--- src/rtl/cpu_pkg.sv ---
// cpu_pkg: shared types and default widths for the ACU memory-bus slice.
//   CPU_AW / CPU_DW / CPU_TIMEOUT : default address width, data width and
//                                   wait-state limit for acu_bus
//   bus_state_t                   : acu_bus FSM state encoding (2 bits)
//   bus_op_t                      : latched operation type of a burst
package cpu_pkg;

  localparam int CPU_AW      = 16;
  localparam int CPU_DW      = 8;
  localparam int CPU_TIMEOUT = 15;

  typedef enum logic [1:0] {
    IDLE   = 2'd0,
    SETUP  = 2'd1,
    ACCESS = 2'd2,
    DONE   = 2'd3
  } bus_state_t;

  typedef enum logic {
    OP_RD = 1'b0,
    OP_WR = 1'b1
  } bus_op_t;

endpackage

--- src/rtl/acu_bus_wdog.sv ---
// acu_bus_wdog: wait-state / timeout counter for one bus access.
//   clk, rst : clock, synchronous active-low reset (count clears to 0)
//   clr      : reload the counter for a fresh access (TIMEOUT-1 remaining)
//   en       : count one wait cycle
//   expired  : the current wait cycle is the TIMEOUT-th without ready
// Implemented as a down-counter: loaded with TIMEOUT-1 and compared
// against zero, so 'expired' is true in the TIMEOUT-th waiting cycle.
module acu_bus_wdog #(
  parameter int TIMEOUT = 15
) (
  input  logic clk,
  input  logic rst,
  input  logic clr,
  input  logic en,
  output logic expired
);

  localparam logic [7:0] LOAD = 8'(TIMEOUT - 1);

  logic [7:0] count;

  always_ff @(posedge clk) begin
    if (!rst) begin
      count <= 8'd0;
    end else if (clr) begin
      count <= LOAD;
    end else if (en && count != 8'd0) begin
      count <= count - 8'd1;
    end
  end

  assign expired = (count == 8'd0);

endmodule

--- src/rtl/acu_bus.sv ---
// acu_bus: turns the ACU address into byte-wide read/write bursts on the
// external memory bus, with ready handshake, wait states, per-beat address
// increment and timeout abort.
//   clk, rst          : clock, synchronous active-low reset
//   addr, addr_vld    : burst start address from the ACU and its enable
//   req_rd, req_wr    : request levels, sampled only in IDLE
//   len               : beats minus one, latched at accept
//   wdata, wr_take    : write byte, taken in the cycle wr_take is high
//   rdata, rdata_vld  : last read byte and its one-cycle valid pulse
//   busy, done, err   : status (not idle / burst complete / illegal or timeout)
//   mem_addr/dout/din : memory bus address, write data, read data
//   mem_rd, mem_wr    : bus strobes, high throughout ACCESS
//   mem_rdy           : memory ready
//
//   state  | meaning
//   IDLE   | waiting for a legal request with addr_vld
//   SETUP  | address stable, strobes low, write byte taken
//   ACCESS | strobe high, waiting for mem_rdy or timeout
//   DONE   | one-cycle done pulse, then back to IDLE
module acu_bus
  import cpu_pkg::*;
#(
  parameter int AW      = CPU_AW,
  parameter int DW      = CPU_DW,
  parameter int TIMEOUT = CPU_TIMEOUT
) (
  input  logic          clk,
  input  logic          rst,
  input  logic [AW-1:0] addr,
  input  logic          addr_vld,
  input  logic          req_rd,
  input  logic          req_wr,
  input  logic [3:0]    len,
  input  logic [DW-1:0] wdata,
  output logic          wr_take,
  output logic [DW-1:0] rdata,
  output logic          rdata_vld,
  output logic          busy,
  output logic          done,
  output logic          err,
  output logic [AW-1:0] mem_addr,
  output logic [DW-1:0] mem_dout,
  input  logic [DW-1:0] mem_din,
  output logic          mem_rd,
  output logic          mem_wr,
  input  logic          mem_rdy
);

  bus_state_t state;
  bus_op_t    op;
  logic [3:0] beats;
  logic       wd_expired;

  acu_bus_wdog #(.TIMEOUT(TIMEOUT)) u_wdog (
    .clk     (clk),
    .rst     (rst),
    .clr     (state == SETUP),
    .en      (state == ACCESS && !mem_rdy),
    .expired (wd_expired)
  );

  always_ff @(posedge clk) begin
    if (!rst) begin
      state     <= IDLE;
      op        <= OP_RD;
      beats     <= 4'd0;
      wr_take   <= 1'b0;
      rdata     <= '0;
      rdata_vld <= 1'b0;
      busy      <= 1'b0;
      done      <= 1'b0;
      err       <= 1'b0;
      mem_addr  <= '0;
      mem_dout  <= '0;
      mem_rd    <= 1'b0;
      mem_wr    <= 1'b0;
    end else begin
      // pulse outputs default low
      wr_take   <= 1'b0;
      rdata_vld <= 1'b0;
      done      <= 1'b0;
      err       <= 1'b0;
      case (state)
        IDLE: begin
          if (addr_vld && (req_rd ^ req_wr)) begin
            mem_addr <= addr;
            beats    <= len;
            op       <= req_wr ? OP_WR : OP_RD;
            wr_take  <= req_wr;
            busy     <= 1'b1;
            state    <= SETUP;
          end else if (addr_vld && req_rd && req_wr) begin
            err <= 1'b1;
          end
        end
        SETUP: begin
          if (op == OP_WR) mem_dout <= wdata;
          mem_rd <= (op == OP_RD);
          mem_wr <= (op == OP_WR);
          state  <= ACCESS;
        end
        ACCESS: begin
          // ready takes priority over a coincident timeout
          if (mem_rdy) begin
            mem_rd <= 1'b0;
            mem_wr <= 1'b0;
            if (op == OP_RD) begin
              rdata     <= mem_din;
              rdata_vld <= 1'b1;
            end
            if (beats == 4'd0) begin
              done  <= 1'b1;
              state <= DONE;
            end else begin
              beats    <= beats - 4'd1;
              mem_addr <= mem_addr + AW'(1);
              wr_take  <= (op == OP_WR);
              state    <= SETUP;
            end
          end else if (wd_expired) begin
            mem_rd <= 1'b0;
            mem_wr <= 1'b0;
            err    <= 1'b1;
            busy   <= 1'b0;
            state  <= IDLE;
          end
        end
        DONE: begin
          busy  <= 1'b0;
          state <= IDLE;
        end
        default: state <= IDLE;
      endcase
    end
  end

endmodule

--- config.mk ---
export PLATFORM = ihp-sg13g2
export DESIGN_NAME = acu_bus
export DESIGN_NICKNAME = d
export VERILOG_FILES = /design/src/rtl/cpu_pkg.sv /design/src/rtl/acu_bus_wdog.sv /design/src/rtl/acu_bus.sv
export SDC_FILE = /design/constraint.sdc
export NUM_CORES = 1
export LEC_CHECK = 0
export BUFFER_PORTS_ARGS = -buffer_cell sg13g2_buf_2
export CAP_MARGIN = 15
export CORE_ASPECT_RATIO = 0.8
export CORE_MARGIN = 24
export CORE_UTILIZATION = 30
export DETAILED_ROUTE_END_ITERATION = 16
export PLACE_DENSITY = 0.52
export SLEW_MARGIN = 20
export SYNTH_ARGS = -nofsm -noshare
export SYNTH_HDL_FRONTEND = slang
export SYNTH_HIERARCHICAL = 1
export SYNTH_SLANG_ARGS = --single-unit
--- constraint.sdc ---
create_clock -name clk -period 2 [get_ports clk]
set_input_delay 0.5 -clock clk [delete_from_list [all_inputs] [get_ports clk]]
set_output_delay 0.5 -clock clk [all_outputs]
set_load 0.005 [all_outputs]
Word level (Yosys, flattened, before mapping) --
Cells that the tools add are included.
Operators by class: equal/unequal tests 9, reduce and logical (&&, ||, !) cells 23, bitwise gates (word level) 3, muxes and demuxes 34, $add $sub $neg 3
Operators with widths (number):
- 2-to-1 mux 16 bit | 3
- one-hot mux 16 bit (2 select lines) | 1
- 2-to-1 mux 4 bit | 5
- adder 16 x 1 -> 16 bit, second input constant | 1
- 2-to-1 mux 1 bit | 14
- zero test 8 bit | 1
- 2-to-1 mux 2 bit | 4
- != test 2 bit, second input constant | 4
- one-hot mux 1 bit (2 select lines) | 4
- one-hot mux 2 bit (4 select lines) | 1
- one-hot mux 4 bit (2 select lines) | 1
- AND reduction 2 bit | 4
- AND reduction 4 bit | 2
- nonzero test 8 bit | 1
- subtractor 8 x 1 -> 8 bit, second input constant | 1
- AND reduction 3 bit | 2
- nonzero test 2 bit | 3
- logical AND 1 bit | 5
- equality test 2 bit, second input constant | 2
- zero test 4 bit | 1
- subtractor 4 x 1 -> 4 bit, second input constant | 1
- != test 3 x 2 -> 1 bit, second input constant | 1
- one-hot mux 1 bit (3 select lines) | 1
- nonzero test 3 bit | 1
- 7 further kinds | 8
Word-level totals: register bits 54, input port bits 42, logic and storage cells 87, output and inout port bits 39

Logic depth before layout (Yosys ltp) --
Gate-level depths: netlist of the first run.
depth after elaboration 5, depth in mapped cells 10, depth with buffers taken out 7

Modules after synthesis --
Netlist of the first run, hierarchy kept.
By module, submodules not included:
- acu_bus | seq. area each 2253.5 µm², area an instance 4504.9 µm², cells an instance 294, times used 1
- acu_bus_wdog | seq. area each 391.9 µm², area an instance 787.4 µm², cells an instance 50, times used 1

Least setup slack after synthesis of the first run --
Ideal clock, no wire load.
kind register -> register, start point reg state[1], end point reg u_wdog.count[5], stages on the path, launching flop included 11, library setup time 122 ps, setup slack 575 ps, arrival time 1303 ps, required time 1878 ps, path buffers 4, period minus slack after synthesis 1425 ps, cell sequence dfrbpq_1 > buf_2 > nand2b_1 > buf_1 > buf_1 > buf_2 > nor2_1 > nand2b_2 > or3_2 > nor3_2 > mux2_1
Between the ends: word-level cells in the longest chain between the ends 3, elaborated cells on any way between the ends 5, classes of those cells 2 x eq/ne; 3 x reduce/logical
RTL lines:
- start, declared | line acu_bus.sv:49 | bus_state_t state;
- start signal, assigned | line acu_bus.sv:64 | state <= IDLE;
- start signal, assigned | line acu_bus.sv:91 | state <= SETUP;
- start signal, assigned | line acu_bus.sv:100 | state <= ACCESS;
- equality test 2 bit | line acu_bus.sv:58 | .en (state == ACCESS && !mem_rdy),
- logical AND 1 bit | line acu_bus.sv:58
- logical AND 1 bit | line acu_bus_wdog.sv:27 | end else if (en && count != 8'd0) begin
- end signal, assigned | line acu_bus_wdog.sv:28 | count <= count - 8'd1;
- end, declared | line acu_bus_wdog.sv:20 | logic [7:0] count;
Several ways; a longest one is shown, not always the timed one. A chain may end at the register's enable or synchronous reset.

Worst setup path after layout of the first run --
start point in req_wr, end point reg mem_addr[0]
Between the ends: word-level cells in the longest chain between the ends 4
RTL lines:
- start, declared | line acu_bus.sv:32 | input logic req_wr,
- XOR 1 bit | line acu_bus.sv:85 | if (addr_vld && (req_rd ^ req_wr)) begin
- logical AND 1 bit | line acu_bus.sv:85
- != test 2 bit (no source line)
- AND reduction 4 bit (no source line)
- end signal, assigned | line acu_bus.sv:86 | mem_addr <= addr;
- end signal, assigned | line acu_bus.sv:116 | mem_addr <= mem_addr + AW'(1);
- end, declared | line acu_bus.sv:41 | output logic [AW-1:0] mem_addr,
Every way passes these cells.

==> impl_metrics.ini, run 1 <==
[detailed_routing]
routedWlPerCell_um = 25.0
viasPerCell = 5.54
wl_metal4_um = 88
dr_total_vias = 2739
routed_wl_um = 12400
metal3WireLength_um = 6010
wl_metal2_um = 6270
ant_nets = 0
first_iter_violations = 124
dr.pass1.iters = 4
drc = 0

[floorplanning]
ios = 81
core_sq_um = 16800
row_count = 30
die_h_um = 167
n_tap_cell = 0
die_x_um = 197
initial_utilization = 0.315
die_area_sq_um = 32800

[placed_design]
pre_cts_slack_ps = 358
place_congestion = 0.525
portBuffers = 80
place_inst = 483
hpwl_um = 9920

[power_and_ir_drop]
leakage_nw = 658
vdd_drop_max_mv = 5.37
power_density_nw_per_um2 = 359

[layout]
fillCellCount = 1095
layout_common_cells = buf_2, a21oi_1, dfrbpq_1, tiehi, o21ai_1
nets = 536
drive_gt1_frac = 0.192
seqCellArea_sq_um = 2650
stdcell_count = 494
area_growth_pct = 25.1
multiInputGateArea_sq_um = 2360
n_antenna_cell = 0
final_common_cell = buf_2

[critical_path]
critPathMaxStageDelay_ps = 210
crit_slowest_cell = buf_1
path_cells = buf_2 -> xnor2_1 -> nor3_2 -> or2_1 -> buf_1 -> o21ai_1 -> a221oi_1
endpoint_kind = flop
cp_max_fo = 8
crit_start = req_wr
start_kind = primary input
arrival_ps = 1510
r2r_start = mem_addr[1]$_SDFFE_PN0P_
worstSetupPathType = in2reg
required_ps = 2040

[logic_synthesis]
ys_warn_count = 4
syn_area_per_cell_sq_um = 15.4
yosysTopAreaCellShare = 0.500
synth_cells = 344
synth_area_sq_um = 5290
ys_ff_latch = 54
synth.largest_area_cell = dfrbpq_1
synth_seq_area_share = 0.500
synth_cell_types = 32
synthTopCellsByArea = dfrbpq_1, a21oi_1, o21ai_1

[global_routing]
grt_pass1_vias = 2916
grt_overflow = 0
grt_max_degree = 9
grt_first_pass_wirelength_um = 19100
grt_use_total = 0.0509
antenna_found_initial = 0

[clock_network]
htreeDepth = 3
cts_buffers = 9
cts_tree = done
cts.path.max_buffers = 2
hold_buffers = 0
clock_latency_ps = 180
post-cts-setup-buffers = 0
clockRootBuffer = buf_8
cts_sinks = 54
cts_resized = 0
path_clk_slew_ps = 30

[timing]
rsz0062_at_grt = false
worstMarginPinSlew_ps = 448
finalSetupViolations = 0
maxSlewHeadroom = 0.821
fin_ws_ps = 530
tns_ps = 0
max_freq_mhz = 680
finalCritPeriodShare = 0.735
drv_fanout = 0
hold_viol = 0
holdWs_ps = 296
finClkSkew_ps = 4.25
slew_violations = 0
period_minus_slack_ps = 1470

[job]
cap_violations = 0

[hold_path]
min_path_type = reg2reg
min_from = mem_dout[5]$_SDFFE_PN0P_

[outcome]
status = completed
==> final timing paths <==
path	depth (start not counted)	end	slack, ps
worst max-delay path	7	mem_addr[0]$_SDFFE_PN0P_	530
worst min-delay path	2	mem_dout[5]$_SDFFE_PN0P_	300
worst max register to register	5	mem_addr[14]$_SDFFE_PN0P_	590
worst min register to register	2	mem_dout[5]$_SDFFE_PN0P_	300
==> layer usage <==
layer,vias to the layer above,share of wire,global-route usage
Metal2,1225,0.51,0.113
Metal5,-,0,0
Metal3,25,0.49,0.0924
Metal1,1489,-,-
Metal4,0,0.0071,0
==> cell usage after synthesis <==
library cell / n
nand3_1: 15
nor3_2: 2
inv_1: 16
and2_1: 9
a21oi_1: 54
and3_1: 1
and4_1: 1
a221oi_1: 4
xnor2_1: 1
mux2_1: 3
tiehi: 2
or2_1: 10
buf_4: 1
nand2_1: 30
nor3_1: 12
o21ai_1: 40
buf_8: 2
or3_2: 2
nor2b_1: 3
nand3b_1: 5
nor4_1: 3
a21o_1: 3
or4_1: 2
a22oi_1: 8
nand4_1: 4
nor2_1: 30
nand2b_1: 9
dfrbpq_1: 54
nor4_2: 1
nand2b_2: 1
buf_1: 12
buf_2: 4
==> state kept, by name (all words and copies together) (netlist names) <==
name / count
beats: 4
busy: 1
done: 1
err: 1
mem_addr: 16
mem_dout: 8
mem_rd: 1
mem_wr: 1
op: 1
rdata: 8
rdata_vld: 1
state: 2
u_wdog/count: 8
wr_take: 1
==> logic make-up after synthesis <==
logic type                count (synthesis)  share of synthesized area
buffers and inverters                    35                     0.0514
DFF                                      54                      0.500
and+or+nand+nor                         140                      0.237
other                                     2                    0.00274
xor gates and xnor gates                  1                    0.00274
AOI/OAI and AO/OA                       109                      0.196
muxes                                     3                     0.0103
==> final cells by class <==
class / count / share of cell area
tie cells: 54 / 0.0592
clock buffers: 9 / 0.0321
multi-input cells: 253 / 0.356
inverters: 16 / 0.0132
clock inverters: 2 / 0.00164
flip-flops and latches: 54 / 0.399
repair buffers: 106 / 0.138
==> power by group <==
part,switching (mW),internal (mW)
Combinational,0.132,0.0952
Clock,0.261,0.334
Sequential,0.0330,1.52
==> critical path, delay by kind of cell <==
kind | cells | cell delay [ps]
compound gates | 2 | 230
simple gates | 2 | 340
buf+inv | 2 | 280
xor+xnor | 1 | 140
==> metrics by stage <==
| stage | utilization | total power, mW | instance area, sq um |
|---|---|---|---|
| finish | 0.394 | 2.38 | 6620 |
| CTS | 0.394 | 2.40 | 6620 |
| global route | 0.394 | 2.48 | 6620 |
| global placement | 0.380 | 1.80 | 6400 |
| detailed placement | 0.380 | 1.80 | 6400 |
| floorplan | - | 1.70 | 5670 |
(Power assumes the default switching activity.)
==> run 2: changes to the inputs <==
PLACE_DENSITY = 0.54   (was 0.52)
clock period = 1.2 ns   (was 2 ns; I/O delays follow)
==> impl_metrics.ini, run 2 (synthesis results as in run 1) <==
[layout]
fillCellCount = 1090
n_antenna_cell = 0
nets = 590
multiInputGateArea_sq_um = 2430
seqCellArea_sq_um = 2660
largest_reg_flops = 16
final_common_cell = buf_2
max_flop_register = mem_addr
drive_gt1_frac = 0.241
stdcell_count = 548
layout_common_cells = buf_2, buf_1, tiehi, a21oi_1, dfrbpq_1
area_growth_pct = 36.7

[timing]
drv_fanout = 0
fin_ws_ps = 69.0
maxSlewHeadroom = 0.913
worstMarginPinSlew_ps = 217
finClkSkew_ps = 4.76
finalCritPeriodShare = 0.942
max_freq_mhz = 884
rsz0062_at_grt = true
hold_viol = 0
slew_violations = 0
period_minus_slack_ps = 1130
tns_ps = 0
finalSetupViolations = 0

[clock_network]
cts_sinks = 54
clockRootBuffer = buf_8
path_clk_slew_ps = 30
hold_buffers = 0
cts.path.max_buffers = 2
cts_buffers = 9
clock_latency_ps = 180
cts_tree = done
htreeDepth = 3

[detailed_routing]
first_iter_violations = 162
drc = 0
dr.pass1.iters = 6
metal3WireLength_um = 6040
routedWlPerCell_um = 23.6
wl_metal2_um = 6780
viasPerCell = 5.35
ant_nets = 0
wl_metal4_um = 142
routed_wl_um = 13000
dr_total_vias = 2932
top_layer = Metal4

[critical_path]
endpoint_kind = flop
worstSetupPathType = reg2reg
cp_max_fo = 5
r2r_setup_slack_ps = 70
start_kind = flop
arrival_ps = 1190
required_ps = 1260
r2r_cells = 7

[power_and_ir_drop]
power_density_nw_per_um2 = 560
vdd_drop_max_mv = 7.80
leakage_nw = 624

[global_routing]
grt_pass1_vias = 3037
grt_use_total = 0.0530
antenna_found_initial = 0
grt_overflow = 0
grt_max_degree = 9
grt_first_pass_wirelength_um = 20100

[placed_design]
place_congestion = 0.534
hpwl_um = 10500
place_inst = 526
pre_cts_slack_ps = -67.1
portBuffers = 80

[floorplanning]
row_count = 30
die_area_sq_um = 32800
n_tap_cell = 0
ios = 81
die_x_um = 197
die_h_um = 167
core_sq_um = 16800
initial_utilization = 0.315

[hold_path]
holdPathStages = 3
min_path_type = in2reg

[job]
cap_violations = 0

[outcome]
status = completed
## run 2: worst paths after layout
check,startpoint,endpoint
worst min register to register,mem_dout[2]$_SDFFE_PN0P_,mem_dout[2]$_SDFFE_PN0P_
worst min-delay path,mem_din[4],rdata[4]$_SDFFE_PN0P_
worst max register to register,state[0]$_SDFFE_PN0P_,u_wdog/count[5]$_SDFFE_PP0P_
worst max-delay path,state[0]$_SDFFE_PN0P_,u_wdog/count[5]$_SDFFE_PP0P_
## run 2: power breakdown
part | switching, mW | total [mW] | internal (mW)
clock | 0.435 | 0.993 | 0.557
combinational | 0.257 | 0.474 | 0.217
sequential | 0.0393 | 2.58 | 2.55
total | 0.731 | 4.05 | 3.32
## run 2: what timing repair did
action,4_1_cts,5_1_grt
setup buffers,1,10
endpoints found under the setup margin,12,24
gates resized for setup,1,24
pin swaps,0,15
## run 2: critical path, cell delays in order (launching register included)
cell and delay, ps:
dfrbpq_2 190, nand2b_2 120, buf_1 80, nor2_2 70
nand2b_2 60, or3_2 190, nor3_2 120, mux2_1 180
## run 2: per-layer routing
layer	vias to the layer above	track usage
Metal1	1598	-
Metal2	1310	0.128
Metal3	24	0.0878
Metal4	0	0
Metal5	-	0
## run 2: layout make-up
cell class,instances,area share
sequential,54,0.367
multi-input combinational,253,0.336
timing repair buffer,160,0.200
tie,54,0.0542
clock buffer,9,0.0293
inverter,16,0.0120
clock inverter,2,0.00150
## run 2: through the flow
stage          hold WS, ps  power (mW)  area [sq um]  utilization
3_3_place_gp           286        3.05          6820        0.405
4_1_cts                276        4.07          7060        0.420
6_report               293        4.05          7240        0.430
3_5_place_dp           294        3.06          6820        0.406
2_1_floorplan          279        2.85          5740            -
5_1_grt                280        4.23          7240        0.430
==> run 3: changes to the inputs <==
PLACE_DENSITY = default   (was 0.54)
==> impl_metrics.ini, run 3 (synthesis results as in run 1) <==
[clock_network]
clockRootBuffer = buf_8
cts.path.max_buffers = 2
path_clk_slew_ps = 30
cts_tree = done
clock_latency_ps = 180
cts_buffers = 9
htreeDepth = 3
hold_buffers = 0
cts_sinks = 54

[floorplanning]
die_x_um = 197
die_h_um = 167
die_area_sq_um = 32800
row_count = 30
initial_utilization = 0.315
ios = 81
n_tap_cell = 0
core_sq_um = 16800

[global_routing]
grt_use_metal2 = 0.131
busiest_layer = Metal2
grt_overflow = 0
metal4_usage = 0
grt_max_degree = 9
antenna_found_initial = 0
grt_pass1_vias = 3015
grt_use_total = 0.0518
metal3_usage = 0.0813
grt_first_pass_wirelength_um = 19700

[detailed_routing]
wl_metal2_um = 6880
dr_total_vias = 2867
dr.pass1.iters = 4
routedWlPerCell_um = 23.9
ant_nets = 0
first_iter_violations = 168
metal3WireLength_um = 5430
wl_metal4_um = 269
viasPerCell = 5.45
drc = 0
routed_wl_um = 12600

[timing]
max_freq_mhz = 892
worstMarginPinSlew_ps = 208
slew_violations = 0
fin_ws_ps = 78.7
period_minus_slack_ps = 1120
finalCritPeriodShare = 0.934
finClkSkew_ps = 4.63
finalSetupViolations = 0
hold_viol = 0
drv_fanout = 0
maxSlewHeadroom = 0.917

[power_and_ir_drop]
intPower_mw = 3.29
power_mw = 4.02
p_comb_frac = 0.108
switchingPower_mw = 0.729
pwr-share-seq = 0.644
swShare = 0.181
vdd_drop_max_mv = 23.1
power_density_nw_per_um2 = 578
leakage_nw = 640
pwr-share-clk = 0.248

[placed_design]
place_congestion = 0.519
portBuffers = 80
pre_cts_slack_ps = -72.5
hpwl_um = 10200

[critical_path]
worstSetupPathType = reg2reg
endpoint_kind = flop
arrival_ps = 1170
start_kind = flop
r2r_cells = 5
r2r_setup_slack_ps = 80
required_ps = 1250
cp_max_fo = 8
r2r_start = beats[0]$_SDFFE_PN0P_
r2r-end = mem_addr[10]$_SDFFE_PN0P_

[layout]
finish.utilization = 0.414
max_flop_register = mem_addr
area_growth_pct = 31.5
drive_gt1_frac = 0.228
nets = 568
final_common_cell = buf_2
n_antenna_cell = 0
layout_common_cells = buf_2, a21oi_1, tiehi, dfrbpq_1
largest_reg_flops = 16

[outcome]
status = completed

[hold_path]
min_path_type = in2reg
holdPathStages = 3
hold_end = rdata[3]$_SDFFE_PN0P_
min_from = mem_din[3]

[job]
cap_violations = 0
[run 3: cell types whose count changed in the layout (fill, tap and decap cells not counted), moves of 3 or more]
cell,delta
dfrbpq_2,-6
dfrbpq_1,+6
buf_2,+6
buf_1,-22
nor2_2,-3
nor2_1,+3
buf_8,-5
[run 3: power groups by stage]
stage | Clock [mW] | Sequential (mW) | Combinational [mW]
2_1_floorplan | 0 | 2.60 | 0.250
3_3_place_gp | 0 | 2.61 | 0.418
3_5_place_dp | 0 | 2.61 | 0.427
4_1_cts | 1.03 | 2.59 | 0.430
5_1_grt | 1.10 | 2.60 | 0.492
6_report | 0.998 | 2.59 | 0.435
[run 3: metrics by stage]
step                TNS (ps)  std cells  cell area (sq um)  hold WS, ps
finish                     0        526               6960          292
global placement        -373        513               6670          284
floorplan               -140        396               5740          279
detailed placement      -654        513               6670          288
global route           -42.3        526               6960          281
CTS                        0        524               6900          278
[run 3: final cells by class]
type	instances	area, sq um
fillers	1090	9860
flip-flops and latches	54	2650
multi-input cells	253	2400
repair buffers	138	1210
tie cells	54	392
clock buffers	9	212
inverters	16	87.1
clock inverters	2	10.9
[run 3: worst max-delay path, cell delays in order (launching register included)]
cell,delay (ps)
dfrbpq_1,200
nor4_2,180
nor2_1,110
or2_2,200
a221oi_1,230
nor3_1,80
[run 3: worst max path at each step]
stage / to / startpoint / slack, ps
floorplan: u_wdog/count[5]$_SDFFE_PP0P_ / state[1]$_SDFFE_PN0P_ / -80
global placement: mem_addr[7]$_SDFFE_PN0P_ / req_wr / -50
detailed placement: mem_addr[9]$_SDFFE_PN0P_ / req_wr / -70
CTS: mem_addr[15]$_SDFFE_PN0P_ / mem_addr[5]$_SDFFE_PN0P_ / 1
global route: mem_addr[1]$_SDFFE_PN0P_ / state[1]$_SDFFE_PN0P_ / -20
finish: mem_addr[10]$_SDFFE_PN0P_ / beats[0]$_SDFFE_PN0P_ / 80
[run 3: what timing repair did]
item / CTS / global route
gates cloned: 0 / 0
hold endpoints to repair: 0 / 0
pin swaps: 1 / 4
setup endpoints to repair: 7 / 18
gates resized for setup: 1 / 9
setup buffers: 0 / 2
[run 3: per-layer routing]
metal,vias to the layer above,share of wire
Metal5,-,0
Metal3,45,0.43
Metal2,1268,0.55
Metal1,1554,-
Metal4,0,0.021
